This run uses the IHP SG13G2 PDK with a modified .lib file. The gates' delay, capacitance and power values were changed, so the results differ from those of the original IHP SG13G2. The other PDK files (.lef, .gds, wire RC) are unchanged.

**src/rtl/multicycle_control_unit_if.sv**
```systemverilog
// Purpose : bundle between the multi-cycle control unit and the datapath/IR/memory port.
// Signals : opcode/funct (IR fields) and mem_ready flow into the controller; datapath
//           mux selects, write strobes, memory requests, alu_op, branch_type, the sticky
//           illegal flag and the debug state flow out.
// Modports: master = control unit, slave = datapath / memory side.
interface multicycle_control_unit_if #(
   parameter int unsigned ALUOP_W = 5
);
   logic [5:0]         opcode;
   logic [5:0]         funct;
   logic               mem_ready;
   logic               pc_write;
   logic               pc_write_cond;
   logic [1:0]         pc_source;
   logic               ir_write;
   logic               iord;
   logic               mem_read;
   logic               mem_write;
   logic               reg_write;
   logic               reg_dst;
   logic               mem_to_reg;
   logic               is_jal;
   logic               alu_src_a;
   logic [1:0]         alu_src_b;
   logic [ALUOP_W-1:0] alu_op;
   logic [2:0]         branch_type;
   logic               illegal;
   logic [3:0]         state;

   modport master (
      input  opcode, funct, mem_ready,
      output pc_write, pc_write_cond, pc_source, ir_write, iord, mem_read, mem_write,
             reg_write, reg_dst, mem_to_reg, is_jal, alu_src_a, alu_src_b, alu_op,
             branch_type, illegal, state
   );

   modport slave (
      output opcode, funct, mem_ready,
      input  pc_write, pc_write_cond, pc_source, ir_write, iord, mem_read, mem_write,
             reg_write, reg_dst, mem_to_reg, is_jal, alu_src_a, alu_src_b, alu_op,
             branch_type, illegal, state
   );
endinterface

```
**src/rtl/multicycle_control_unit.sv**
```systemverilog
// Purpose : multi-cycle MIPS control FSM (FETCH/DECODE/EXEC/MEM/WB/BRANCH/JUMP/TRAP) driving
//           a shared datapath and a single ready-handshaked memory port, with a memory-latency
//           watchdog, sticky illegal-instruction trap and optional custom opcode 011111.
// Ports   : i_clk - rising-edge clock; i_rst - asynchronous active-high reset;
//           bus   - multicycle_control_unit_if.master (IR fields, mem_ready in; controls out).
// Custom opcode 011111 functs: 010001 bgt, 010010 bgte, 010011 ble, 010100 bleq,
//           010101 bleu, 010110 bgtu (branch_type = funct[2:0] + 1), 101000 seq.
module multicycle_control_unit #(
   parameter int unsigned ALUOP_W       = 5,
   parameter int unsigned MEM_TIMEOUT   = 16,
   parameter bit          ENABLE_CUSTOM = 1'b1
) (
   input logic                       i_clk,
   input logic                       i_rst,
   multicycle_control_unit_if.master bus
);
   typedef enum logic [3:0] {
      StIdle = 4'd0, StFetch = 4'd1, StDecode = 4'd2, StExec = 4'd3, StMem = 4'd4,
      StWb = 4'd5, StBranch = 4'd6, StJump = 4'd7, StTrap = 4'd8
   } state_e;

   localparam int unsigned CNT_W = (MEM_TIMEOUT > 0) ? $clog2(MEM_TIMEOUT + 1) : 1;

   localparam logic [4:0] AluAdd = 5'b00000, AluSub = 5'b00001, AluAddu = 5'b00010,
                          AluSubu = 5'b00011, AluAnd = 5'b01000, AluOr = 5'b01001,
                          AluXor = 5'b01010, AluSll = 5'b01100, AluSrl = 5'b01101,
                          AluSra = 5'b01110, AluLui = 5'b01111, AluSlt = 5'b10000,
                          AluSeq = 5'b10001;

   state_e           r_state, w_state_d;
   logic [CNT_W-1:0] r_cnt, w_cnt_d;

   // Instruction class decode from the IR fields
   logic       w_rtype, w_r_ok, w_jr, w_itype, w_lw, w_sw, w_br, w_j, w_jal;
   logic       w_custom, w_seq, w_cbr, w_to_exec, w_to_branch, w_to_jump, w_timeout;
   logic [4:0] w_r_alu, w_i_alu;
   logic [2:0] w_br_type;

   always_comb begin
      w_rtype  = (bus.opcode == 6'b000000);
      w_r_ok   = 1'b1;
      w_r_alu  = AluAdd;
      unique case (bus.funct)
         6'b100000: w_r_alu = AluAdd;
         6'b100001: w_r_alu = AluAddu;
         6'b100010: w_r_alu = AluSub;
         6'b100011: w_r_alu = AluSubu;
         6'b100100: w_r_alu = AluAnd;
         6'b100101: w_r_alu = AluOr;
         6'b100110: w_r_alu = AluXor;
         6'b101010: w_r_alu = AluSlt;
         6'b000000: w_r_alu = AluSll;
         6'b000010: w_r_alu = AluSrl;
         6'b000011: w_r_alu = AluSra;
         6'b001000: w_r_alu = AluAdd;   // jr, ALU unused
         default:   w_r_ok  = 1'b0;
      endcase
      w_jr    = w_rtype && (bus.funct == 6'b001000);
      w_itype = 1'b1;
      w_i_alu = AluAdd;
      unique case (bus.opcode)
         6'b001000: w_i_alu = AluAdd;
         6'b001001: w_i_alu = AluAddu;
         6'b001100: w_i_alu = AluAnd;
         6'b001101: w_i_alu = AluOr;
         6'b001110: w_i_alu = AluXor;
         6'b001111: w_i_alu = AluLui;
         default:   w_itype = 1'b0;
      endcase
      w_lw      = (bus.opcode == 6'b100011);
      w_sw      = (bus.opcode == 6'b101011);
      w_br      = (bus.opcode == 6'b000100) || (bus.opcode == 6'b000101);
      w_j       = (bus.opcode == 6'b000010);
      w_jal     = (bus.opcode == 6'b000011);
      w_custom  = ENABLE_CUSTOM && (bus.opcode == 6'b011111);
      w_seq     = w_custom && (bus.funct == 6'b101000);
      w_cbr     = w_custom && (bus.funct >= 6'b010001) && (bus.funct <= 6'b010110);
      w_br_type = w_cbr ? 3'(bus.funct[2:0] + 3'd1) : {2'b00, bus.opcode[0]};
      w_to_exec   = (w_rtype && w_r_ok && !w_jr) || w_itype || w_lw || w_sw || w_seq;
      w_to_branch = w_br || w_cbr;
      w_to_jump   = w_j || w_jal || w_jr;
      w_timeout   = (MEM_TIMEOUT != 0) && (r_cnt == CNT_W'(MEM_TIMEOUT));
   end

   always_ff @(posedge i_clk or posedge i_rst) begin
      if (i_rst) begin
         r_state <= StIdle;
         r_cnt   <= '0;
      end else begin
         r_state <= w_state_d;
         r_cnt   <= w_cnt_d;
      end
   end

   always_comb begin
      w_state_d = r_state;
      unique case (r_state)
         StIdle:   w_state_d = StFetch;
         StFetch: begin
            if (bus.mem_ready)  w_state_d = StDecode;
            else if (w_timeout) w_state_d = StTrap;
         end
         StDecode: begin
            if (w_to_exec)        w_state_d = StExec;
            else if (w_to_branch) w_state_d = StBranch;
            else if (w_to_jump)   w_state_d = StJump;
            else                  w_state_d = StTrap;
         end
         StExec:   w_state_d = (w_lw || w_sw) ? StMem : StWb;
         StMem: begin
            if (bus.mem_ready)  w_state_d = w_lw ? StWb : StFetch;
            else if (w_timeout) w_state_d = StTrap;
         end
         StWb, StBranch, StJump: w_state_d = StFetch;
         StTrap:   w_state_d = StTrap;
         default:  w_state_d = StIdle;
      endcase
      // Staying in FETCH/MEM means a cycle spent waiting; any state change clears the count.
      w_cnt_d = '0;
      if ((MEM_TIMEOUT != 0) && (w_state_d == r_state) &&
          ((r_state == StFetch) || (r_state == StMem))) begin
         w_cnt_d = r_cnt + 1'b1;
      end
   end

   always_comb begin
      bus.pc_write      = 1'b0;
      bus.pc_write_cond = 1'b0;
      bus.pc_source     = 2'b00;
      bus.ir_write      = 1'b0;
      bus.iord          = 1'b0;
      bus.mem_read      = 1'b0;
      bus.mem_write     = 1'b0;
      bus.reg_write     = 1'b0;
      bus.reg_dst       = 1'b0;
      bus.mem_to_reg    = 1'b0;
      bus.is_jal        = 1'b0;
      bus.alu_src_a     = 1'b0;
      bus.alu_src_b     = 2'b00;
      bus.alu_op        = '0;
      bus.branch_type   = 3'b000;
      bus.illegal       = 1'b0;
      bus.state         = r_state;
      unique case (r_state)
         StFetch: begin
            bus.mem_read  = 1'b1;
            bus.alu_src_b = 2'b01;
            bus.alu_op    = ALUOP_W'(AluAdd);
            // PC+4 and IR load only commit in the cycle the fetch completes
            bus.ir_write  = bus.mem_ready;
            bus.pc_write  = bus.mem_ready;
         end
         StDecode: begin
            bus.alu_src_b = 2'b11;
            bus.alu_op    = ALUOP_W'(AluAdd);
         end
         StExec: begin
            bus.alu_src_a = 1'b1;
            if (w_rtype || w_seq) begin
               bus.alu_src_b = 2'b00;
               bus.alu_op    = ALUOP_W'(w_seq ? AluSeq : w_r_alu);
            end else begin
               bus.alu_src_b = 2'b10;
               bus.alu_op    = ALUOP_W'(w_itype ? w_i_alu : AluAdd);
            end
         end
         StMem: begin
            bus.iord      = 1'b1;
            bus.mem_read  = w_lw;
            bus.mem_write = w_sw;
         end
         StWb: begin
            bus.reg_write  = 1'b1;
            bus.reg_dst    = w_rtype || w_seq;
            bus.mem_to_reg = w_lw;
         end
         StBranch: begin
            bus.alu_src_a     = 1'b1;
            bus.alu_op        = ALUOP_W'(AluSub);
            bus.pc_write_cond = 1'b1;
            bus.pc_source     = 2'b01;
            bus.branch_type   = w_br_type;
         end
         StJump: begin
            bus.pc_write  = 1'b1;
            bus.pc_source = w_jr ? 2'b11 : 2'b10;
            bus.reg_write = w_jal;
            bus.is_jal    = w_jal;
         end
         StTrap:  bus.illegal = 1'b1;
         default: ;
      endcase
   end
endmodule

```
**src/flat_wrapper.sv**
```systemverilog
// flat-port wrapper written by rule: the top's interface ports become plain ports
module multicycle_control_unit_flat 
#(
   parameter int unsigned ALUOP_W       = 5,
   parameter int unsigned MEM_TIMEOUT   = 16,
   parameter bit          ENABLE_CUSTOM = 1'b1
)
  (i_clk, i_rst, bus_opcode, bus_funct, bus_mem_ready, bus_pc_write, bus_pc_write_cond, bus_pc_source, bus_ir_write, bus_iord, bus_mem_read, bus_mem_write, bus_reg_write, bus_reg_dst, bus_mem_to_reg, bus_is_jal, bus_alu_src_a, bus_alu_src_b, bus_alu_op, bus_branch_type, bus_illegal, bus_state);
  multicycle_control_unit_if #(.ALUOP_W(ALUOP_W)) bus_i ();
  input logic i_clk;
  input logic i_rst;
  input wire logic [$bits(bus_i.opcode)-1:0] bus_opcode;
  input wire logic [$bits(bus_i.funct)-1:0] bus_funct;
  input wire logic [$bits(bus_i.mem_ready)-1:0] bus_mem_ready;
  output wire logic [$bits(bus_i.pc_write)-1:0] bus_pc_write;
  output wire logic [$bits(bus_i.pc_write_cond)-1:0] bus_pc_write_cond;
  output wire logic [$bits(bus_i.pc_source)-1:0] bus_pc_source;
  output wire logic [$bits(bus_i.ir_write)-1:0] bus_ir_write;
  output wire logic [$bits(bus_i.iord)-1:0] bus_iord;
  output wire logic [$bits(bus_i.mem_read)-1:0] bus_mem_read;
  output wire logic [$bits(bus_i.mem_write)-1:0] bus_mem_write;
  output wire logic [$bits(bus_i.reg_write)-1:0] bus_reg_write;
  output wire logic [$bits(bus_i.reg_dst)-1:0] bus_reg_dst;
  output wire logic [$bits(bus_i.mem_to_reg)-1:0] bus_mem_to_reg;
  output wire logic [$bits(bus_i.is_jal)-1:0] bus_is_jal;
  output wire logic [$bits(bus_i.alu_src_a)-1:0] bus_alu_src_a;
  output wire logic [$bits(bus_i.alu_src_b)-1:0] bus_alu_src_b;
  output wire logic [$bits(bus_i.alu_op)-1:0] bus_alu_op;
  output wire logic [$bits(bus_i.branch_type)-1:0] bus_branch_type;
  output wire logic [$bits(bus_i.illegal)-1:0] bus_illegal;
  output wire logic [$bits(bus_i.state)-1:0] bus_state;
  assign bus_i.opcode = bus_opcode;
  assign bus_i.funct = bus_funct;
  assign bus_i.mem_ready = bus_mem_ready;
  assign bus_pc_write = bus_i.pc_write;
  assign bus_pc_write_cond = bus_i.pc_write_cond;
  assign bus_pc_source = bus_i.pc_source;
  assign bus_ir_write = bus_i.ir_write;
  assign bus_iord = bus_i.iord;
  assign bus_mem_read = bus_i.mem_read;
  assign bus_mem_write = bus_i.mem_write;
  assign bus_reg_write = bus_i.reg_write;
  assign bus_reg_dst = bus_i.reg_dst;
  assign bus_mem_to_reg = bus_i.mem_to_reg;
  assign bus_is_jal = bus_i.is_jal;
  assign bus_alu_src_a = bus_i.alu_src_a;
  assign bus_alu_src_b = bus_i.alu_src_b;
  assign bus_alu_op = bus_i.alu_op;
  assign bus_branch_type = bus_i.branch_type;
  assign bus_illegal = bus_i.illegal;
  assign bus_state = bus_i.state;
  multicycle_control_unit #(.ALUOP_W(ALUOP_W), .MEM_TIMEOUT(MEM_TIMEOUT), .ENABLE_CUSTOM(ENABLE_CUSTOM)) u_core (.i_clk(i_clk), .i_rst(i_rst), .bus(bus_i));
endmodule
```
**config.mk**
```make
export PLATFORM = ihp-sg13g2
export DESIGN_NAME = multicycle_control_unit_flat
export DESIGN_NICKNAME = d
export VERILOG_FILES = /design/src/rtl/multicycle_control_unit_if.sv /design/src/rtl/multicycle_control_unit.sv /design/src/flat_wrapper.sv
export SDC_FILE = /design/constraint.sdc
export NUM_CORES = 1
export LEC_CHECK = 0
export CAP_MARGIN = 20
export CORE_MARGIN = 25
export CORE_UTILIZATION = 50
export DETAILED_ROUTE_END_ITERATION = 6
export DONT_BUFFER_PORTS = 1
export LIB_FILES = /design/modified/sg13g2_stdcell_typ_1p20V_25C.lib
export MAX_ROUTING_LAYER = Metal4
export PLACE_DENSITY = 0.68
export SLEW_MARGIN = 20
export SYNTH_ARGS = -nofsm -noshare
export SYNTH_HDL_FRONTEND = slang
export SYNTH_SLANG_ARGS = --single-unit
```
**constraint.sdc**
```tcl
create_clock -name i_clk -period 1 [get_ports i_clk]
set_clock_uncertainty 0.2 [all_clocks]
set_input_delay 0.15 -clock i_clk [delete_from_list [all_inputs] [get_ports i_clk]]
set_output_delay 0.15 -clock i_clk [all_outputs]
set_load 0.02 [all_outputs]
```
**ihp-sg13g2_excerpts/config.mk**
```make
# Some lines of ihp-sg13g2/config.mk
# A value set with ?= is a default, which the design's own settings replace.
export DONT_USE_CELLS += \
sg13g2_lgcp_1 \
sg13g2_sighold \
sg13g2_slgcp_1 \
sg13g2_dfrbp_2
export MIN_ROUTING_LAYER    ?= Metal2
export MAX_ROUTING_LAYER    ?= Metal5
```
**ihp-sg13g2_excerpts/tech.lef**
```lef
# Some lines of ihp-sg13g2/lef/sg13g2_tech.lef
LAYER Metal2
  TYPE ROUTING ;
  DIRECTION VERTICAL ;
  PITCH 0.48 ;
  WIDTH 0.20 ;
END Metal2
LAYER Metal3
  TYPE ROUTING ;
  DIRECTION HORIZONTAL ;
  PITCH 0.42 ;
  WIDTH 0.20 ;
END Metal3
LAYER Metal4
  TYPE ROUTING ;
  DIRECTION VERTICAL ;
  PITCH 0.48 ;
  WIDTH 0.20 ;
END Metal4
LAYER Metal5
  TYPE ROUTING ;
  DIRECTION HORIZONTAL ;
  PITCH 0.42 ;
  WIDTH 0.20 ;
END Metal5
# Some lines of ihp-sg13g2/lef/sg13g2_stdcell.lef
SITE CoreSite
  CLASS CORE ;
  SIZE 0.48 BY 3.78 ;
END CoreSite
```
**ihp-sg13g2_excerpts/setRC.tcl**
```tcl
# Some lines of ihp-sg13g2/setRC.tcl
# Resistance in kohm and capacitance in pF, per um of wire. Final timing uses extracted values instead.
set_layer_rc -layer Metal2 -resistance 2.53519E-03 -capacitance 1.69121E-04
set_layer_rc -layer Metal3 -resistance 1.54329E-03 -capacitance 1.82832E-04
set_layer_rc -layer Metal4 -resistance 6.31424E-04 -capacitance 1.66454E-04
set_layer_rc -layer Metal5 -resistance 6.84051E-04 -capacitance 8.57431E-05
set_wire_rc -signal -resistance 2.07259E-03 -capacitance 1.73072E-04
set_wire_rc -clock -resistance 2.48603E-03 -capacitance 1.44812E-04
```
**ihp-sg13g2_excerpts/modified/cells.lib**
```liberty
/* Modified .lib (not the original IHP SG13G2 values) */
/* An excerpt, not the whole library; the values are the modified ones that the flow read. It holds,
   for a selection of cell families, the type with the most instances after synthesis of run 1. Some
   cells of the worst setup path after layout of run 1 are included. Delay tables are given for some
   arcs of that path, cut to the rows and columns near its slews and loads. Where several tables fit
   an arc's edges, the slowest sets its delay; tables that set no delay on this path are left out.
   The other tables are samples, cut to their first index points. Everything else is left out. */
/* /design/modified/sg13g2_stdcell_typ_1p20V_25C.lib (modified) */
library (sg13g2_stdcell_typ_1p20V_25C) {
  delay_model : table_lookup;
  capacitive_load_unit (1,pf);
  leakage_power_unit : "1pW";
  time_unit : "1ns";
  voltage_unit : "1V";
  nom_voltage : 1.2;
  power_lut_template (POWER_7x7ds1) {
    variable_1 : input_transition_time;
    variable_2 : total_output_net_capacitance;
  }
  lu_table_template (TIMING_DELAY_7x7ds1) {
    variable_1 : input_net_transition;
    variable_2 : total_output_net_capacitance;
  }
  power_lut_template (passive_POWER_7x1ds1) {
    variable_1 : input_transition_time;
  }
  cell (sg13g2_a21oi_1) {
    area : 9.072;
    cell_leakage_power : 139.662;
    pin (Y) {
      direction : "output";
      function : "!((A1*A2)+B1)";
      timing () {
        related_pin : "A1";
        timing_sense : negative_unate;
        timing_type : combinational;
        cell_rise (TIMING_DELAY_7x7ds1) {
          index_1 ("0.0186, 0.0966, 0.174");
          index_2 ("0.001, 0.0234");
          values ( \
            "0.0389355, 0.148323", \
            "0.0602977, 0.175264", \
            "0.0719914, 0.197915" \
          );
        }
      }
    }
    pin (A1) {
      direction : "input";
      capacitance : 0.0030742;
      rise_capacitance : 0.00304564;
      fall_capacitance : 0.00310276;
    }
    pin (A2) {
      direction : "input";
      capacitance : 0.00311048;
      rise_capacitance : 0.00315774;
      fall_capacitance : 0.00306322;
    }
    pin (B1) {
      direction : "input";
      capacitance : 0.00293586;
      rise_capacitance : 0.00300778;
      fall_capacitance : 0.00286395;
    }
  }
  cell (sg13g2_and2_1) {
    area : 9.072;
    cell_leakage_power : 244.946;
    pin (X) {
      direction : "output";
      function : "(A*B)";
      timing () {
        related_pin : "A";
        timing_sense : positive_unate;
        timing_type : combinational;
        cell_rise (TIMING_DELAY_7x7ds1) {
          index_1 ("0.0186, 0.0966");
          index_2 ("0.001, 0.0234");
          values ( \
            "0.0483972, 0.0986099", \
            "0.0718957, 0.122819" \
          );
        }
      }
    }
    pin (A) {
      direction : "input";
      capacitance : 0.00254256;
      rise_capacitance : 0.00254437;
      fall_capacitance : 0.00254074;
    }
    pin (B) {
      direction : "input";
      capacitance : 0.00253612;
      rise_capacitance : 0.0025895;
      fall_capacitance : 0.00248274;
    }
  }
  cell (sg13g2_buf_1) {
    area : 7.2576;
    cell_leakage_power : 135.69;
    pin (X) {
      direction : "output";
      function : "A";
    }
    pin (A) {
      direction : "input";
      capacitance : 0.00205968;
      rise_capacitance : 0.00208638;
      fall_capacitance : 0.00203299;
    }
  }
  cell (sg13g2_buf_2) {
    area : 9.072;
    pin (X) {
      direction : "output";
      function : "A";
      timing () {
        related_pin : "A";
        timing_sense : positive_unate;
        timing_type : combinational;
        cell_rise (TIMING_DELAY_7x7ds1) {
          index_1 ("0.0186, 0.0966, 0.174");
          index_2 ("0.001, 0.0468, 0.078");
          values ( \
            "0.045976, 0.103486, 0.139373", \
            "0.0766769, 0.135073, 0.170921", \
            "0.0965411, 0.156152, 0.192055" \
          );
        }
      }
    }
    pin (A) {
      direction : "input";
      capacitance : 0.00238353;
      rise_capacitance : 0.00242333;
      fall_capacitance : 0.00234372;
    }
  }
  cell (sg13g2_dfrbpq_1) {
    area : 48.9888;
    cell_leakage_power : 571.778;
    pin (Q) {
      direction : "output";
      function : "IQ";
    }
    pin (CLK) {
      direction : "input";
      capacitance : 0.00235423;
      rise_capacitance : 0.00252395;
      fall_capacitance : 0.00215622;
      internal_power () {
        rise_power (passive_POWER_7x1ds1) {
          index_1 ("0.0186, 0.0966, 0.174");
          values ( \
            "0.0166807, 0.0160974, 0.0161372" \
          );
        }
      }
    }
    pin (D) {
      direction : "input";
      capacitance : 0.00120668;
      rise_capacitance : 0.0011981;
      fall_capacitance : 0.00121526;
    }
    pin (RESET_B) {
      direction : "input";
      capacitance : 0.00432366;
      rise_capacitance : 0.0043321;
      fall_capacitance : 0.00431662;
    }
    ff (IQ,IQN) {
      clear : "RESET_B'";
      clocked_on : "CLK";
      next_state : "D";
    }
  }
  cell (sg13g2_dfrbpq_2) {
    area : 50.8032;
    pin (Q) {
      direction : "output";
      function : "IQ";
      timing () {
        related_pin : "CLK";
        timing_sense : non_unate;
        timing_type : rising_edge;
        cell_fall (TIMING_DELAY_7x7ds1) {
          index_1 ("0.0186, 0.0966, 0.174");
          index_2 ("0.001, 0.0468, 0.078");
          values ( \
            "0.138441, 0.19021, 0.219309", \
            "0.16963, 0.221339, 0.25047", \
            "0.190641, 0.242347, 0.271481" \
          );
        }
      }
    }
    pin (CLK) {
      direction : "input";
      capacitance : 0.0023622;
      rise_capacitance : 0.00253221;
      fall_capacitance : 0.00216385;
    }
    pin (D) {
      direction : "input";
      capacitance : 0.00120979;
      rise_capacitance : 0.00120133;
      fall_capacitance : 0.00121825;
    }
    pin (RESET_B) {
      direction : "input";
      capacitance : 0.00436111;
      rise_capacitance : 0.00436992;
      fall_capacitance : 0.00435378;
    }
    ff (IQ,IQN) {
      clear : "RESET_B'";
      clocked_on : "CLK";
      next_state : "D";
    }
  }
  cell (sg13g2_inv_1) {
    area : 5.4432;
    cell_leakage_power : 77.4939;
    pin (Y) {
      direction : "output";
      function : "!(A)";
    }
    pin (A) {
      direction : "input";
      capacitance : 0.00217926;
      rise_capacitance : 0.00221859;
      fall_capacitance : 0.00213994;
    }
  }
  cell (sg13g2_inv_2) {
    area : 7.2576;
    pin (Y) {
      direction : "output";
      function : "!(A)";
      timing () {
        related_pin : "A";
        timing_sense : negative_unate;
        timing_type : combinational;
        cell_fall (TIMING_DELAY_7x7ds1) {
          index_1 ("0.0186, 0.0966");
          index_2 ("0.001, 0.0468, 0.078");
          values ( \
            "0.012631, 0.0523168, 0.0774939", \
            "0.0249792, 0.0855918, 0.113179" \
          );
        }
      }
    }
    pin (A) {
      direction : "input";
      capacitance : 0.00431291;
      rise_capacitance : 0.00439006;
      fall_capacitance : 0.00423575;
    }
  }
  cell (sg13g2_nand2_1) {
    area : 7.2576;
    cell_leakage_power : 175.49;
    pin (Y) {
      direction : "output";
      function : "!(A*B)";
      internal_power () {
        related_pin : "B";
        rise_power (POWER_7x7ds1) {
          index_1 ("0.0186, 0.0966");
          index_2 ("0.001, 0.0234, 0.039");
          values ( \
            "0.00193733, 0.00208386, 0.00205935", \
            "0.00178582, 0.00194866, 0.00195382" \
          );
        }
      }
    }
    pin (A) {
      direction : "input";
      capacitance : 0.00323224;
      rise_capacitance : 0.00327896;
      fall_capacitance : 0.00318553;
    }
    pin (B) {
      direction : "input";
      capacitance : 0.00333549;
      rise_capacitance : 0.00346755;
      fall_capacitance : 0.00320342;
    }
  }
  cell (sg13g2_nand3_1) {
    area : 9.072;
    pin (Y) {
      direction : "output";
      function : "!(A*B*C)";
      timing () {
        related_pin : "A";
        timing_sense : negative_unate;
        timing_type : combinational;
        cell_fall (TIMING_DELAY_7x7ds1) {
          index_1 ("0.0186, 0.0966, 0.174");
          index_2 ("0.001, 0.0234");
          values ( \
            "0.0390973, 0.160416", \
            "0.0617843, 0.193202", \
            "0.0762135, 0.224573" \
          );
        }
      }
    }
    pin (A) {
      direction : "input";
      capacitance : 0.00322534;
      rise_capacitance : 0.00326563;
      fall_capacitance : 0.00318506;
    }
    pin (B) {
      direction : "input";
      capacitance : 0.00337063;
      rise_capacitance : 0.0034887;
      fall_capacitance : 0.00325256;
    }
    pin (C) {
      direction : "input";
      capacitance : 0.00333667;
      rise_capacitance : 0.00347228;
      fall_capacitance : 0.00320106;
    }
  }
  cell (sg13g2_nor2_1) {
    area : 7.2576;
    cell_leakage_power : 109.459;
    pin (Y) {
      direction : "output";
      function : "!(A+B)";
    }
    pin (A) {
      direction : "input";
      capacitance : 0.00346638;
      rise_capacitance : 0.00343389;
      fall_capacitance : 0.00349887;
    }
    pin (B) {
      direction : "input";
      capacitance : 0.00332773;
      rise_capacitance : 0.00341176;
      fall_capacitance : 0.00324369;
    }
  }
  cell (sg13g2_nor2_2) {
    area : 10.8864;
    pin (Y) {
      direction : "output";
      function : "!(A+B)";
      timing () {
        related_pin : "B";
        timing_sense : negative_unate;
        timing_type : combinational;
        cell_rise (TIMING_DELAY_7x7ds1) {
          index_1 ("0.0186, 0.0966, 0.174");
          index_2 ("0.001, 0.0234, 0.039");
          values ( \
            "0.0186365, 0.0595903, 0.086985", \
            "0.0309509, 0.0799452, 0.107955", \
            "0.0372876, 0.0969678, 0.127455" \
          );
        }
      }
    }
    pin (A) {
      direction : "input";
      capacitance : 0.00661578;
      rise_capacitance : 0.00656366;
      fall_capacitance : 0.00666791;
    }
    pin (B) {
      direction : "input";
      capacitance : 0.00638892;
      rise_capacitance : 0.00655628;
      fall_capacitance : 0.00622156;
    }
  }
  cell (sg13g2_nor4_2) {
    area : 21.7728;
    pin (Y) {
      direction : "output";
      function : "!(A+B+C+D)";
      timing () {
        related_pin : "D";
        timing_sense : negative_unate;
        timing_type : combinational;
        cell_rise (TIMING_DELAY_7x7ds1) {
          index_1 ("0.0186, 0.0966, 0.174");
          index_2 ("0.001, 0.0468");
          values ( \
            "0.0373595, 0.203948", \
            "0.0519223, 0.219319", \
            "0.062646, 0.235702" \
          );
        }
      }
    }
    pin (A) {
      direction : "input";
      capacitance : 0.00656512;
      rise_capacitance : 0.00648928;
      fall_capacitance : 0.00664096;
    }
    pin (B) {
      direction : "input";
      capacitance : 0.00651756;
      rise_capacitance : 0.00649778;
      fall_capacitance : 0.00653733;
    }
    pin (C) {
      direction : "input";
      capacitance : 0.00646615;
      rise_capacitance : 0.00649817;
      fall_capacitance : 0.00643413;
    }
    pin (D) {
      direction : "input";
      capacitance : 0.00630873;
      rise_capacitance : 0.0065193;
      fall_capacitance : 0.00609816;
    }
  }
  cell (sg13g2_o21ai_1) {
    area : 9.072;
    cell_leakage_power : 148.169;
    pin (Y) {
      direction : "output";
      function : "!((A1+A2)*B1)";
      timing () {
        related_pin : "B1";
        timing_sense : negative_unate;
        timing_type : combinational;
        when : "(!A1 * A2)";
        cell_rise (TIMING_DELAY_7x7ds1) {
          index_1 ("0.0186, 0.0966");
          index_2 ("0.001, 0.0234");
          values ( \
            "0.0251628, 0.0997085", \
            "0.0479923, 0.141366" \
          );
        }
      }
      internal_power () {
        related_pin : "B1";
        rise_power (POWER_7x7ds1) {
          index_1 ("0.0186, 0.0966");
          index_2 ("0.001, 0.0234");
          values ( \
            "0.0031761, 0.00413925", \
            "0.00288847, 0.0036966" \
          );
        }
      }
    }
    pin (A1) {
      direction : "input";
      capacitance : 0.00360756;
      rise_capacitance : 0.00370667;
      fall_capacitance : 0.00350844;
    }
    pin (A2) {
      direction : "input";
      capacitance : 0.00357444;
      rise_capacitance : 0.00377447;
      fall_capacitance : 0.00337442;
    }
    pin (B1) {
      direction : "input";
      capacitance : 0.0034343;
      rise_capacitance : 0.00353059;
      fall_capacitance : 0.00333801;
    }
  }
  cell (sg13g2_or2_1) {
    area : 9.072;
    cell_leakage_power : 132.129;
    pin (X) {
      direction : "output";
      function : "(A+B)";
      timing () {
        related_pin : "A";
        timing_sense : positive_unate;
        timing_type : combinational;
        cell_rise (TIMING_DELAY_7x7ds1) {
          index_1 ("0.0186, 0.0966, 0.174");
          index_2 ("0.001, 0.0234");
          values ( \
            "0.0310017, 0.0672876", \
            "0.0514417, 0.0880154", \
            "0.0646234, 0.101675" \
          );
        }
      }
    }
    pin (A) {
      direction : "input";
      capacitance : 0.00195031;
      rise_capacitance : 0.00194285;
      fall_capacitance : 0.00195777;
    }
    pin (B) {
      direction : "input";
      capacitance : 0.00181472;
      rise_capacitance : 0.00185568;
      fall_capacitance : 0.00177376;
    }
  }
  cell (sg13g2_xnor2_1) {
    area : 14.5152;
    cell_leakage_power : 338.895;
    pin (Y) {
      direction : "output";
      function : "!(A^B)";
      timing () {
        related_pin : "A";
        timing_sense : non_unate;
        timing_type : combinational;
        cell_rise (TIMING_DELAY_7x7ds1) {
          index_1 ("0.0186, 0.0966");
          index_2 ("0.001, 0.0234");
          values ( \
            "0.0565719, 0.193872", \
            "0.0852153, 0.227326" \
          );
        }
      }
    }
    pin (A) {
      direction : "input";
      capacitance : 0.00590288;
      rise_capacitance : 0.00593773;
      fall_capacitance : 0.00586803;
    }
    pin (B) {
      direction : "input";
      capacitance : 0.00534273;
      rise_capacitance : 0.00536509;
      fall_capacitance : 0.00532036;
    }
  }
}
```
The following results are with the modified .lib, not the original.
# --- Yosys cells after proc, flatten, opt, wreduce, memory -nomap -nowiden ---
# Cells that the tools add are included.
op_classes:
  n_addsub: 2
  n_lt_le_gt_ge: 2
  n_eq_ne: 35
  mux: 36
  n_reduce_logical: 26
op_table:
  columns: ["operator", "n"]
  rows:
  - ["equality test 6 bit, second input constant", 11]
  - ["case mux 5 bit (10 select lines)", 1]
  - ["equality test 6 x 4 -> 1 bit, second input constant", 7]
  - ["2-to-1 mux 4 bit", 7]
  - ["equality test 6 x 2 -> 1 bit, second input constant", 4]
  - ["case mux 4 bit (6 select lines)", 1]
  - ["case mux 4 bit (5 select lines)", 1]
  - ["equality test 4 x 3 -> 1 bit, second input constant", 4]
  - ["2-to-1 mux 5 bit", 3]
  - ["2-to-1 mux 1 bit", 13]
  - ["equality test 6 x 3 -> 1 bit, second input constant", 2]
  - ["zero test 6 bit", 2]
  - ["OR reduction 12 bit", 1]
  - ["logical OR 1 bit", 11]
  - ["case mux 5 bit (2 select lines)", 1]
  - ["2-to-1 mux 3 bit", 3]
  - ["equality test 4 x 2 -> 1 bit, second input constant", 2]
  - ["logical AND 1 bit", 7]
  - ["equality test 6 x 5 -> 1 bit, second input constant", 1]
  - ["greater-or-equal comparator 6 x 5 -> 1 bit, second input constant", 1]
  - ["less-or-equal comparator 6 x 5 -> 1 bit, second input constant", 1]
  - ["case mux 1 bit (2 select lines)", 3]
  - ["case mux 2 bit (3 select lines)", 1]
  - ["OR reduction 6 bit", 1]
  - ["12 further kinds", 12]
totals:
  ff_bits: 9
  inputBits: 15
  out_inout_bits: 28
  wordCells: 103

# --- Depth between registers and ports, before layout ---
# Gate-level depths: netlist of run 1.
logic_depth:
  ltp_word: 14
  depth_mapped: 9
  ltp_nobuf: 7

# --- Worst setup path after synthesis of run 1 ---
# OpenSTA, ideal clock, no wires.
synth_timing:
  kind: "input-to-output"
  startpoint: "in bus_opcode[2]"
  endpoint: "out bus_alu_op[0]"
  t_arrival_ps: 821
  t_required_ps: 650
  path_slack_ps: -171
  path_stages: 8
  cell_sequence: "buf_8 -> nand2_1 -> or4_1 -> nor4_1 -> nor2_1 -> or2_1 -> buf_1 -> o21ai_1"
synth_via:
  elab_chain_len: 6
synth_lines:
  columns: ["element", "line_no", "rtl"]
  rows:
  - ["start: declaration", "flat_wrapper.sv:12", "input wire logic [$bits(bus_i.opcode)-1:0] bus_opcode;"]
  - ["equality test 6 x 4 -> 1 bit", "multicycle_control_unit.sv:61", "unique case (bus.opcode)"]
  - ["OR reduction 6 bit (no line)", null, null]
  - ["2-to-1 mux 1 bit", "multicycle_control_unit.sv:61", null]
  - ["2-to-1 mux 4 bit", "multicycle_control_unit.sv:164", "bus.alu_op = ALUOP_W'(w_itype ? w_i_alu : AluAdd);"]
  - ["2-to-1 mux 5 bit (*)", "multicycle_control_unit.sv:159", "if (w_rtype || w_seq) begin"]
  - ["case mux 5 bit (2 select lines) (*)", "multicycle_control_unit.sv:144", "unique case (r_state)"]
  - ["end: declaration", "flat_wrapper.sv:28", "output wire logic [$bits(bus_i.alu_op)-1:0] bus_alu_op;"]
# Every way passes the cells marked *; elsewhere a longest branch is shown, timed or not.

# --- Final worst setup path of run 1 ---
layout_timing:
  startpoint: "reg u_core.r_state[2] (netlist: u_core.bus.state[2])"
  endpoint: "out bus_alu_op[3]"
layout_via:
  elab_chain_len: 2
layout_lines:
  columns: ["element", "line_no", "rtl"]
  rows:
  - ["start: declaration", "multicycle_control_unit.sv:30", "state_e r_state, w_state_d;"]
  - ["start signal: assignment", "multicycle_control_unit.sv:87", "r_state <= StIdle;"]
  - ["start signal: assignment", "multicycle_control_unit.sv:90", "r_state <= w_state_d;"]
  - ["equality test 4 x 3 -> 1 bit or equality test 4 x 2 -> 1 bit (tied branches)", "multicycle_control_unit.sv:144", null]
  - ["case mux 5 bit (2 select lines) (*)", "multicycle_control_unit.sv:144", null]
# Marked as above.

# --- Cells and area after synthesis of run 1, for the excerpt's cell types ---
synth_cells_by_type:
  columns: ["cell_type", "n", "total_area_um2"]
  rows:
  - ["nand2_1", 17, 123.4]
  - ["o21ai_1", 15, 136.1]
  - ["nor2_1", 15, 108.9]
  - ["inv_1", 14, 76.2]
  - ["nand3_1", 13, 117.9]
  - ["dfrbpq_1", 9, 440.9]
  - ["a21oi_1", 8, 72.6]
  - ["and2_1", 6, 54.4]
  - ["buf_1", 6, 43.5]
  - ["buf_2", 5, 45.4]
  - ["or2_1", 5, 45.4]
  - ["xnor2_1", 4, 58.1]
  - ["nor4_2", 2, 43.5]
  - ["inv_2", 1, 7.3]
  - ["types not in the excerpt (15)", 62, 707.5]
  - ["all cells", 182, 2081.0]

# --- Slew, load and delay along the final worst setup path of run 1 ---
# Extracted parasitics: loads include the wires, and delays are computed at the effective capacitance, not at the whole load.
layout_launch:
  kind: "reg-to-output"
  launch_clk_at_ns: 0.1280
layout_path_arcs:
  columns: ["cell_type", "arc", "edges", "wire_delay_in_ns", "in_slew_ns", "load_pF", "cell_delay_ns", "t_out_ns"]
  rows:
  - ["dfrbpq_2", "CLK -> Q", "rise -> fall", 0.0000, 0.0459, 0.0185, 0.1690, 0.2970]
  - ["nor2_2", "B -> Y", "fall -> rise", 0.0002, 0.0341, 0.0095, 0.0373, 0.3345]
  - ["nand3_1", "A -> Y", "rise -> fall", 0.0001, 0.0344, 0.0051, 0.0663, 0.4009]
  - ["buf_4", "A -> X", "fall -> fall", 0.0001, 0.0592, 0.0197, 0.0777, 0.4786]
  - ["nor4_2", "D -> Y", "fall -> rise", 0.0004, 0.0248, 0.0123, 0.0798, 0.5588]
  - ["buf_2", "A -> X", "rise -> rise", 0.0000, 0.0955, 0.0066, 0.0834, 0.6423]
  - ["inv_2", "A -> Y", "rise -> fall", 0.0001, 0.0234, 0.0042, 0.0163, 0.6587]
  - ["o21ai_1", "B1 -> Y", "fall -> rise", 0.0000, 0.0098, 0.0042, 0.0329, 0.6916]
  - ["buf_2", "A -> X", "rise -> rise", 0.0000, 0.0763, 0.0233, 0.0968, 0.7885]
layout_capture:
  t_arrival_ns: 0.7888
  t_required_ns: 0.6500
  path_slack_ns: -0.1388

The following results are with the modified .lib, not the original.
==> flow_metrics.tcl, run 1 <==
set metrics [dict create \
    run_status "finished with violations" \
    violations "setup timing" \
    vias_in_the_first_global_route 1350 \
    grt_first_pass_wirelength_um 8580 \
    cp.required_ns 0.65 \
    placement.io_buffers 0 \
    syn_nets 197 \
    critical_path.max_fanout 3 \
    powerDensity_mw_per_mm2 1110 \
    dieArea_mm2 0.0131 \
    timing.final.hold_violations 0 \
    antenna_left 0 \
    dpl-instance-area_mm2 0.00236 \
    syn_to_final_growth_pct 44.5 \
    min_period_ns 1.14 \
    grt.metal2_usage_pct 15.8 \
    cts_max_level 1 \
    route.vias.total 1564 \
    synth_top_flop_cell "dfrbpq_1" \
    metal4_length_um 496 \
    routabilityCongestion 0.630 \
    achievable-frequency_ghz 0.878 \
    worst_margin_slew_ns 0.138 \
    avg_wl_per_cell_um 26.7 \
    grtUsagemetal4_pct 0 \
    i_o_pins 43 \
    number_of_antenna_violations_at_the_first_check_in_global_routing 0 \
    hold_worst_slack_ns 0.0253 \
    fp.coreArea_mm2 0.00386 \
    maxSlewViolCount 0 \
    chipWidth_um 115 \
    rsz0062_at_grt "true" \
    initialDrtViolationCount 144 \
    worst_slew_margin_rel_pct 94.5 \
    viasPerCell 6.52 \
    drt-total-wl_um 6410 \
    tritoncts_num_sinks 9 \
    syn_area_per_cell_um2 11.4 \
    wl_metal3_um 2420 \
    fin_nets 256 \
    cts_max_path_buffers 2 \
    fin_util_pct 77.9 \
    drt_pre_antenna_iters 4 \
    nWellTaps 0 \
    timing.critical_path.arrival_ns 0.79 \
    grt.metal3_usage_pct 8.36 \
    finalNonFillerCells 240 \
    max_cap_violations 0 \
    cts_buffers 3 \
    clock_latency_ns 0.13 \
    holdPathStages 4 \
    initial_core_util_pct 53.9 \
    final_common_cell "buf_1" \
    critical_path.endpoint_type "primary output" \
    placed_cells_incl_taps 216 \
    vdd_ir_drop_max_uv 6390 \
    num-fill-cells 152 \
    dpl_worst_slack_ns -0.0705 \
    busiest_layer "Metal2" \
    post_route_cells_drive_above_1_share_pct 32.9 \
    path_clk_slew_ns 0.05 \
    root_buffer_selected_by_cts "buf_2" \
    setup.worst_path.class "flip-flop to primary output" \
    final.period_utilization_pct 114 \
    count_of_yosys_warnings_during_synthesis 1 \
    rr_worst_depth 9 \
    mappedNetlistArea_mm2 0.00208 \
    timing.critical_path.from_type "flip-flop" \
    final_cell_mix "buf_1, buf_2, buf_8, o21ai_1, nand3_1" \
    syn-instance-count 182 \
    die_y_um 115 \
    setup_slack_ns -0.139 \
    core.rowCount 16 \
    finalSetupViolations 29 \
    netlist-cell-type-count 29 \
    fanout_violations 0 \
    finish.instance_area_mm2 0.00301 \
    seq_area_frac_synth_pct 21.2 \
    grt_use_total_pct 8.09 \
    dp.final_hpwl_um 4490 \
    post-route-drc-count 0 \
    synth-seq-cells 9 \
    hold_class "input pin to flip-flop" \
    routedLengthmetal2_um 3500 \
    grt_max_degree 14 \
    leakage_nw 112 \
    fin_setup_tns_ns -2.15 \
    clock_tree_from_tritoncts "built" \
    grt.overflow.total 0 \
    design_power_total_mw 3.34 \
    ant_diodes 0 \
]
[synthesized netlist by cell type, types with 6 or more instances]
cell type | count | area share [%]
a21oi_1 | 8 | 3.5
and2_1 | 6 | 2.6
buf_1 | 6 | 2.1
dfrbpq_1 | 9 | 21
inv_1 | 14 | 3.7
nand2_1 | 17 | 5.9
nand2b_1 | 8 | 3.5
nand3_1 | 13 | 5.7
nor2_1 | 15 | 5.2
nor2b_1 | 7 | 3.1
nor3_1 | 12 | 5.2
nor4_1 | 9 | 4.7
o21ai_1 | 15 | 6.5
[registers in the layout, summed over array words and instances (netlist names)]
signal / count
u_core.r_cnt: 5
u_core.bus.state: 4
[worst max-delay path: stages, from the launching register on]
cell,delay [ns]
dfrbpq_2,0.17
nor2_2,0.04
nand3_1,0.07
buf_4,0.08
nor4_2,0.08
buf_2,0.08
inv_2,0.02
o21ai_1,0.03
buf_2,0.10
[cell type report]
class,count,area (µm²),share of cell area (%)
clock buffers,4,36.3,1.21
repair buffers,68,856,28.5
flip-flops and latches,9,448,14.9
multi-input cells,144,1560,51.8
inverters,15,109,3.62
[logic make-up (layout without fill, tap and decap cells)]
| kind of cell | Yosys count | in the layout | synth area share, % |
|---|---|---|---|
| simple gates | 108 | 108 | 48.7 |
| flops | 9 | 9 | 21.2 |
| xor+xnor | 7 | 7 | 4.88 |
| compound gates | 29 | 29 | 13.5 |
| buf+inv | 29 | 87 | 11.7 |
[repair_timing]
item	in CTS	in global routing
endpoints found under the setup margin	27	27
endpoints found under the hold margin	6	0
hold buffers	2	0
gates resized for setup	31	39
pin swaps	8	16
cloned	0	0
setup buffers	3	19
[metal layers]
| layer | vias to the layer above | share of wire, % |
|---|---|---|
| Metal4 | 0 | 7.7 |
| Metal5 | - | 0 |
| Metal2 | 709 | 55 |
| Metal3 | 102 | 38 |
| Metal1 | 753 | - |
[worst paths after layout]
check | from | endpoint | slack, ns
min in group asynchronous | i_rst | u_core.bus.state[1]$_DFF_PP0_ | 0.29
setup / recovery | u_core.bus.state[2]$_DFF_PP0_ | bus_alu_op[3] | -0.14
setup reg to reg | u_core.bus.state[1]$_DFF_PP0_ | u_core.bus.state[0]$_DFF_PP0_ | -0.14
hold / removal | bus_mem_ready | u_core.bus.state[2]$_DFF_PP0_ | 0.03
hold reg to reg | u_core.r_cnt[0]$_DFF_PP0_ | u_core.r_cnt[0]$_DFF_PP0_ | 0.11
max in group asynchronous | i_rst | u_core.r_cnt[2]$_DFF_PP0_ | 0.15
[power by group]
part,internal (mW),total (mW),switching (mW)
clock network,0.126,0.203,0.0775
logic,1.27,2.12,0.852
registers,0.958,1.01,0.0546
Note: power is estimated with default switching activity, not from simulation.
==> inputs of run 2 (changes only) <==
--- a/config.mk
+++ b/config.mk
@@ -12,7 +12,7 @@
 export DONT_BUFFER_PORTS = 1
 export LIB_FILES = /design/modified/sg13g2_stdcell_typ_1p20V_25C.lib
 export MAX_ROUTING_LAYER = Metal4
-export PLACE_DENSITY = 0.68
+export PLACE_DENSITY = 0.65
 export SLEW_MARGIN = 20
 export SYNTH_ARGS = -nofsm -noshare
 export SYNTH_HDL_FRONTEND = slang
==> constraint.sdc (replaced) <==
create_clock -name i_clk -period 1.3 [get_ports i_clk]
set_clock_uncertainty 0.2 [all_clocks]
set_input_delay 0.26 -clock i_clk [delete_from_list [all_inputs] [get_ports i_clk]]
set_output_delay 0.26 -clock i_clk [all_outputs]
set_load 0.02 [all_outputs]
The following results are with the modified .lib, not the original.
==> run 2 against run 1 <==
The flow still finishes with violations (setup timing). Worst hold slack gained 0.027 ns. Final cell count is 11% lower. Worst setup slack gained 0.14 ns. Clock power down 29%. Critical path type unchanged. Largest power group unchanged. Highest routed layer unchanged.
==> flow_metrics.tcl, run 2 (synthesis gave the netlist of run 1 again) <==
set metrics [dict create \
    run_status "finished with violations" \
    violations "setup timing" \
    viasPerCell 6.46 \
    placement.io_buffers 0 \
    area.sequential_um2 446 \
    clock_power_share_pct 8.2 \
    critical_path.cell_chain "nor2_1 > nand3_1 > buf_1 > nor4_2 > nand2b_1 > o21ai_1 > buf_2" \
    fin_nets 229 \
    clock_latency_ns 0.12 \
    p_sw_mw 0.570 \
    cellInternalPower_mw 1.19 \
    min_period_ns 1.30 \
    num-fill-cells 243 \
    achievable-frequency_ghz 0.767 \
    power.sequential.fraction_pct 45.3 \
    final_cell_mix "buf_1, buf_2, nand2_1, o21ai_1" \
    critical_path.max_fanout 4 \
    hold_class "input pin to flip-flop" \
    max_cap_violations 0 \
    drt_pre_antenna_iters 4 \
    initialDrtViolationCount 79 \
    avg_wl_per_cell_um 25.0 \
    timing.critical_path.from_type "flip-flop" \
    regMostFlops "u_core.r_cnt" \
    dieArea_mm2 0.0131 \
    die_y_um 115 \
    worst_margin_slew_ns 0.156 \
    grt_first_pass_wirelength_um 8270 \
    core.rowCount 16 \
    timing.final.hold_violations 0 \
    cp_slowest_stage_delay_ns 0.17 \
    cts_buffers 3 \
    grt_use_total_pct 7.71 \
    clock_tree_from_tritoncts "built" \
    antenna_left 0 \
    number_of_antenna_violations_at_the_first_check_in_global_routing 0 \
    initial_core_util_pct 53.9 \
    cp_num_buf_inv 2 \
    post_route_cells_drive_above_1_share_pct 16.0 \
    chipWidth_um 115 \
    cts_max_path_buffers 2 \
    powerDensity_mw_per_mm2 745 \
    post-route-drc-count 0 \
    crit_path_slowest_cell "dfrbpq_2" \
    syn_to_final_growth_pct 13.2 \
    routabilityCongestion 0.645 \
    setup_slack_ns -0.00304 \
    cts_max_level 1 \
    setup.worst_path.class "flip-flop to primary output" \
    portion_of_total_power_attributed_to_combinational_logic_pct 46.5 \
    total_area_of_multi_input_combinational_cells_mm2 0.00145 \
    power.switching_fraction_pct 32.5 \
    route.vias.total 1376 \
    vias_in_the_first_global_route 1321 \
    worst_slew_margin_rel_pct 93.8 \
    critical_path.endpoint_type "primary output" \
    postCtsHoldBufs 0 \
    final_common_cell "buf_1" \
    ant_diodes 0 \
    fanout_violations 0 \
    dpl_worst_slack_ns 0.000168 \
    root_buffer_selected_by_cts "buf_2" \
    timing.critical_path.arrival_ns 0.84 \
    fp.coreArea_mm2 0.00386 \
    rsz0062_at_grt "true" \
    finalSetupViolations 1 \
    drt-total-wl_um 5330 \
    path_clk_slew_ns 0.04 \
    final.period_utilization_pct 100 \
    fin_util_pct 61.0 \
    i_o_pins 43 \
    grt_max_degree 14 \
    tritoncts_num_sinks 9 \
    vdd_ir_drop_max_uv 9410 \
    nWellTaps 0 \
    dp.final_hpwl_um 4280 \
    grt.overflow.total 0 \
    maxSlewViolCount 0 \
    largest_register_ffs 5 \
    cp.required_ns 0.84 \
    cpLargestDelayFamily "simple AND/OR/NAND/NOR gates" \
    leakage_nw 132 \
]
run 2: worst register-to-register path: cells and delay by family, from the launching register on:
family	cells	stage delay (ns)
AO/OA/AOI/OAI	1	0.15
buffers and inverters	2	0.19
flip-flops	1	0.18
AND/OR/NAND/NOR	3	0.26
run 2: path summary, 6_finish.rpt:
kind / start / to / slack (ns) / cells after the start
max: u_core.bus.state[3]$_DFF_PP0_ / bus_alu_op[2] / -0.003 / 7
max reg2reg: u_core.bus.state[1]$_DFF_PP0_ / u_core.r_cnt[0]$_DFF_PP0_ / 0.23 / 6
min reg2reg: u_core.r_cnt[0]$_DFF_PP0_ / u_core.r_cnt[0]$_DFF_PP0_ / 0.06 / 1
max in group asynchronous: i_rst / u_core.r_cnt[0]$_DFF_PP0_ / 0.65 / 2
min: bus_mem_ready / u_core.bus.state[3]$_DFF_PP0_ / 0.05 / 2
min in group asynchronous: i_rst / u_core.bus.state[3]$_DFF_PP0_ / 0.09 / 1
run 2: what timing repair did:
item	CTS	global route
gates resized for setup	1	15
hold endpoints to repair	0	0
pin swaps	0	5
endpoints found under the setup margin	1	10
setup buffers	0	7
gates cloned	0	0
run 2: layer usage:
layer	global-route usage, %	up-vias	routed length [µm]
Metal3	8.70	33	2410
Metal2	14.1	653	2760
Metal5	-	-	0
Metal4	0	0	161
Metal1	-	690	-
run 2: power by group through the flow:
stage	clock (mW)	sequential, mW	combinational [mW]
after detailed placement	0	0.789	0.770
after CTS	0.148	0.782	0.771
final	0.144	0.795	0.816
after floorplan	0	0.796	0.619
after global routing	0.160	0.804	0.890
after global placement	0	0.787	0.762
run 2: stage by stage:
step / setup TNS (ns) / area, µm² / std cells / power [mW] / hold slack [ns]
finish: -0.00304 / 2360 / 213 / 1.75 / 0.0522
global route: -0.140 / 2360 / 213 / 1.85 / 0.0494
CTS: 0 / 2240 / 206 / 1.70 / 0.0518
detailed placement: 0 / 2200 / 202 / 1.56 / 0.0559
global placement: 0 / 2200 / 202 / 1.55 / 0.0457
floorplan: -0.110 / 2120 / 182 / 1.41 / 0.0261
run 2: area by class of cell:
| type | instances | area share [%] |
|---|---|---|
| clock buffers | 4 | 1.54 |
| inverters | 15 | 3.54 |
| multi-input cells | 144 | 61.6 |
| flip-flops and latches | 9 | 19.0 |
| repair buffers | 41 | 14.3 |
==> inputs of run 3 (changes only) <==
--- a/config.mk
+++ b/config.mk
@@ -5,14 +5,14 @@
 export SDC_FILE = /design/constraint.sdc
 export NUM_CORES = 1
 export LEC_CHECK = 0
+export BUFFER_PORTS_ARGS = -buffer_cell sg13g2_buf_2
 export CAP_MARGIN = 20
 export CORE_MARGIN = 25
 export CORE_UTILIZATION = 50
 export DETAILED_ROUTE_END_ITERATION = 6
-export DONT_BUFFER_PORTS = 1
 export LIB_FILES = /design/modified/sg13g2_stdcell_typ_1p20V_25C.lib
 export MAX_ROUTING_LAYER = Metal4
-export PLACE_DENSITY = 0.65
+export PLACE_DENSITY = 0.77
 export SLEW_MARGIN = 20
 export SYNTH_ARGS = -nofsm -noshare
 export SYNTH_HDL_FRONTEND = slang
The following results are with the modified .lib, not the original.
==> run 3 against run 2 <==
The run still ends with setup timing unresolved. Clock power is 6% higher. Sequential power hardly changed. Worst setup slack worse by 0.029 ns. Core utilization is 18 points higher. Worst hold slack better by 0.0062 ns. Sequential share of layout area is 4.2 points lower. Total power is 26% higher. First-iteration DRC count is 20% higher. Die area stayed put. Critical path depth is 1 higher. Combinational power is 54% higher. Final cell count is 26% higher. Critical endpoint is now bus_alu_op[3].
==> flow_metrics.tcl, run 3 (synthesis gave the netlist of run 1 again) <==
set metrics [dict create \
    ant_diodes 0 \
    hold_class "flip-flop to flip-flop" \
    chipWidth_um 115 \
    timing.critical_path.arrival_ns 0.87 \
    worst_margin_slew_ns 0.160 \
    root_buffer_selected_by_cts "buf_2" \
    vias_in_the_first_global_route 1495 \
    fanout_violations 0 \
    largest_register_ffs 5 \
    path_clk_slew_ns 0.05 \
    powerDensity_mw_per_mm2 725 \
    tritoncts_num_sinks 9 \
    holdPathStages 1 \
    cts_buffers 3 \
    maxSlewViolCount 0 \
    timing.final.hold_violations 0 \
    grt_first_pass_wirelength_um 9500 \
    routabilityCongestion 0.655 \
    grt.overflow.total 0 \
    design_power_total_mw 2.20 \
    wl_metal3_um 2480 \
    core.rowCount 16 \
    final.period_utilization_pct 102 \
    cts_max_path_buffers 2 \
    achievable-frequency_ghz 0.751 \
    grt_max_degree 9 \
    initial_core_util_pct 53.9 \
    postCtsHoldBufs 0 \
    critical_path.cell_chain "buf_2 > nor2_1 > nand2_2 > nor4_2 > nor2_2 > or2_1 > o21ai_1 > buf_2" \
    rr_worst_depth 6 \
    drt_pre_antenna_iters 4 \
    post-route-drc-count 0 \
    number_of_antenna_violations_at_the_first_check_in_global_routing 0 \
    dieArea_mm2 0.0131 \
    viasPerCell 6.13 \
    worst_slew_margin_rel_pct 93.6 \
    placement.io_buffers 42 \
    top_layer "Metal4" \
    finalNonFillerCells 269 \
    dp.final_hpwl_um 4890 \
    critical_path.max_fanout 4 \
    regMostFlops "u_core.r_cnt" \
    vdd_ir_drop_max_uv 6400 \
    leakage_nw 103 \
    min_period_ns 1.33 \
    grt_use_total_pct 9.00 \
    fin_util_pct 78.7 \
    antenna_left 0 \
    finalSetupViolations 8 \
    final_common_cell "buf_2" \
    cts_max_level 1 \
    route.vias.total 1650 \
    clock_tree_from_tritoncts "built" \
    initialDrtViolationCount 95 \
    critical_path.most_common_cell "buf_2" \
    setup.worst_path.class "input pin to primary output" \
    fp.coreArea_mm2 0.00386 \
    max_cap_violations 0 \
    metal4_length_um 464 \
    avg_wl_per_cell_um 23.8 \
    rsz0062_at_grt "true" \
    i_o_pins 43 \
    drt-total-wl_um 6390 \
    setup_slack_ns -0.0322 \
    critical_path.endpoint_type "primary output" \
    cp_slowest_stage_delay_ns 0.11 \
    fin_nets 285 \
    placed_cells_incl_taps 256 \
    nWellTaps 0 \
    cp.required_ns 0.84 \
    violations "setup timing" \
    die_y_um 115 \
    timing.critical_path.from_type "input pin" \
    crit_path_slowest_cell "nor4_2" \
    clock_latency_ns 0.12 \
    post_route_cells_drive_above_1_share_pct 32.3 \
    num-fill-cells 162 \
    run_status "finished with violations" \
    routedLengthmetal2_um 3450 \
    final_cell_mix "buf_2, buf_1, o21ai_1, nand2_1, nand3_1" \
    syn_to_final_growth_pct 46.0 \
]
-- run 3: cell types whose count changed in the layout (fill, tap and decap cells not counted), sizes merged --
cell  delta
buf     +56
-- run 3: final cells by class --
type | count | area [µm²] | share of cell area, %
multi-input combinational | 144 | 1490 | 48.9
timing repair buffer | 97 | 982 | 32.3
sequential | 9 | 448 | 14.7
inverter | 15 | 87.1 | 2.87
clock buffer | 4 | 36.3 | 1.19
-- run 3: final timing paths --
check	start	endpoint	slack (ns)
max in group asynchronous	i_rst	u_core.r_cnt[4]$_DFF_PP0_	0.60
worst min register to register	u_core.r_cnt[0]$_DFF_PP0_	u_core.r_cnt[0]$_DFF_PP0_	0.06
worst max register to register	u_core.bus.state[1]$_DFF_PP0_	u_core.r_cnt[2]$_DFF_PP0_	0.12
worst max-delay path	bus_funct[0]	bus_alu_op[3]	-0.03
worst min-delay path	u_core.r_cnt[0]$_DFF_PP0_	u_core.r_cnt[0]$_DFF_PP0_	0.06
min in group asynchronous	i_rst	u_core.r_cnt[3]$_DFF_PP0_	0.09
-- run 3: metrics by stage --
step                      instance area, µm²  setup slack (ns)  setup TNS [ns]  hold slack [ns]
after floorplan                         2120           -0.0365          -0.110           0.0261
after global placement                  2670           -0.0343         -0.0393           0.0370
after detailed placement                2670           -0.0381          -0.182           0.0440
after CTS                               2890           -0.0107         -0.0211           0.0538
after global routing                    3040           -0.0821          -0.565           0.0764
final                                   3040           -0.0322          -0.118           0.0584
-- run 3: worst max-delay path: cells and delay by family --
kind / cells / cell delay, ns
AND/OR/NAND/NOR: 5 / 0.37
buffers and inverters: 2 / 0.15
AO/OA/AOI/OAI: 1 / 0.09
-- run 3: what timing repair did --
| item | CTS | global route |
|---|---|---|
| pin swaps | 7 | 10 |
| setup endpoints to repair | 9 | 15 |
| gates resized for setup | 19 | 19 |
| setup buffers | 4 | 6 |
-- run 3: where the power goes --
| group | switching (mW) | internal (mW) |
|---|---|---|
| logic | 0.585 | 0.673 |
| clock network | 0.0551 | 0.0966 |
| registers | 0.0558 | 0.737 |
-- run 3: metal layers --
layer | GRT usage (%) | up-vias
Metal1 | - | 808
Metal2 | 18.0 | 755
Metal3 | 8.56 | 87
Metal4 | 0.554 | 0
Metal5 | - | -
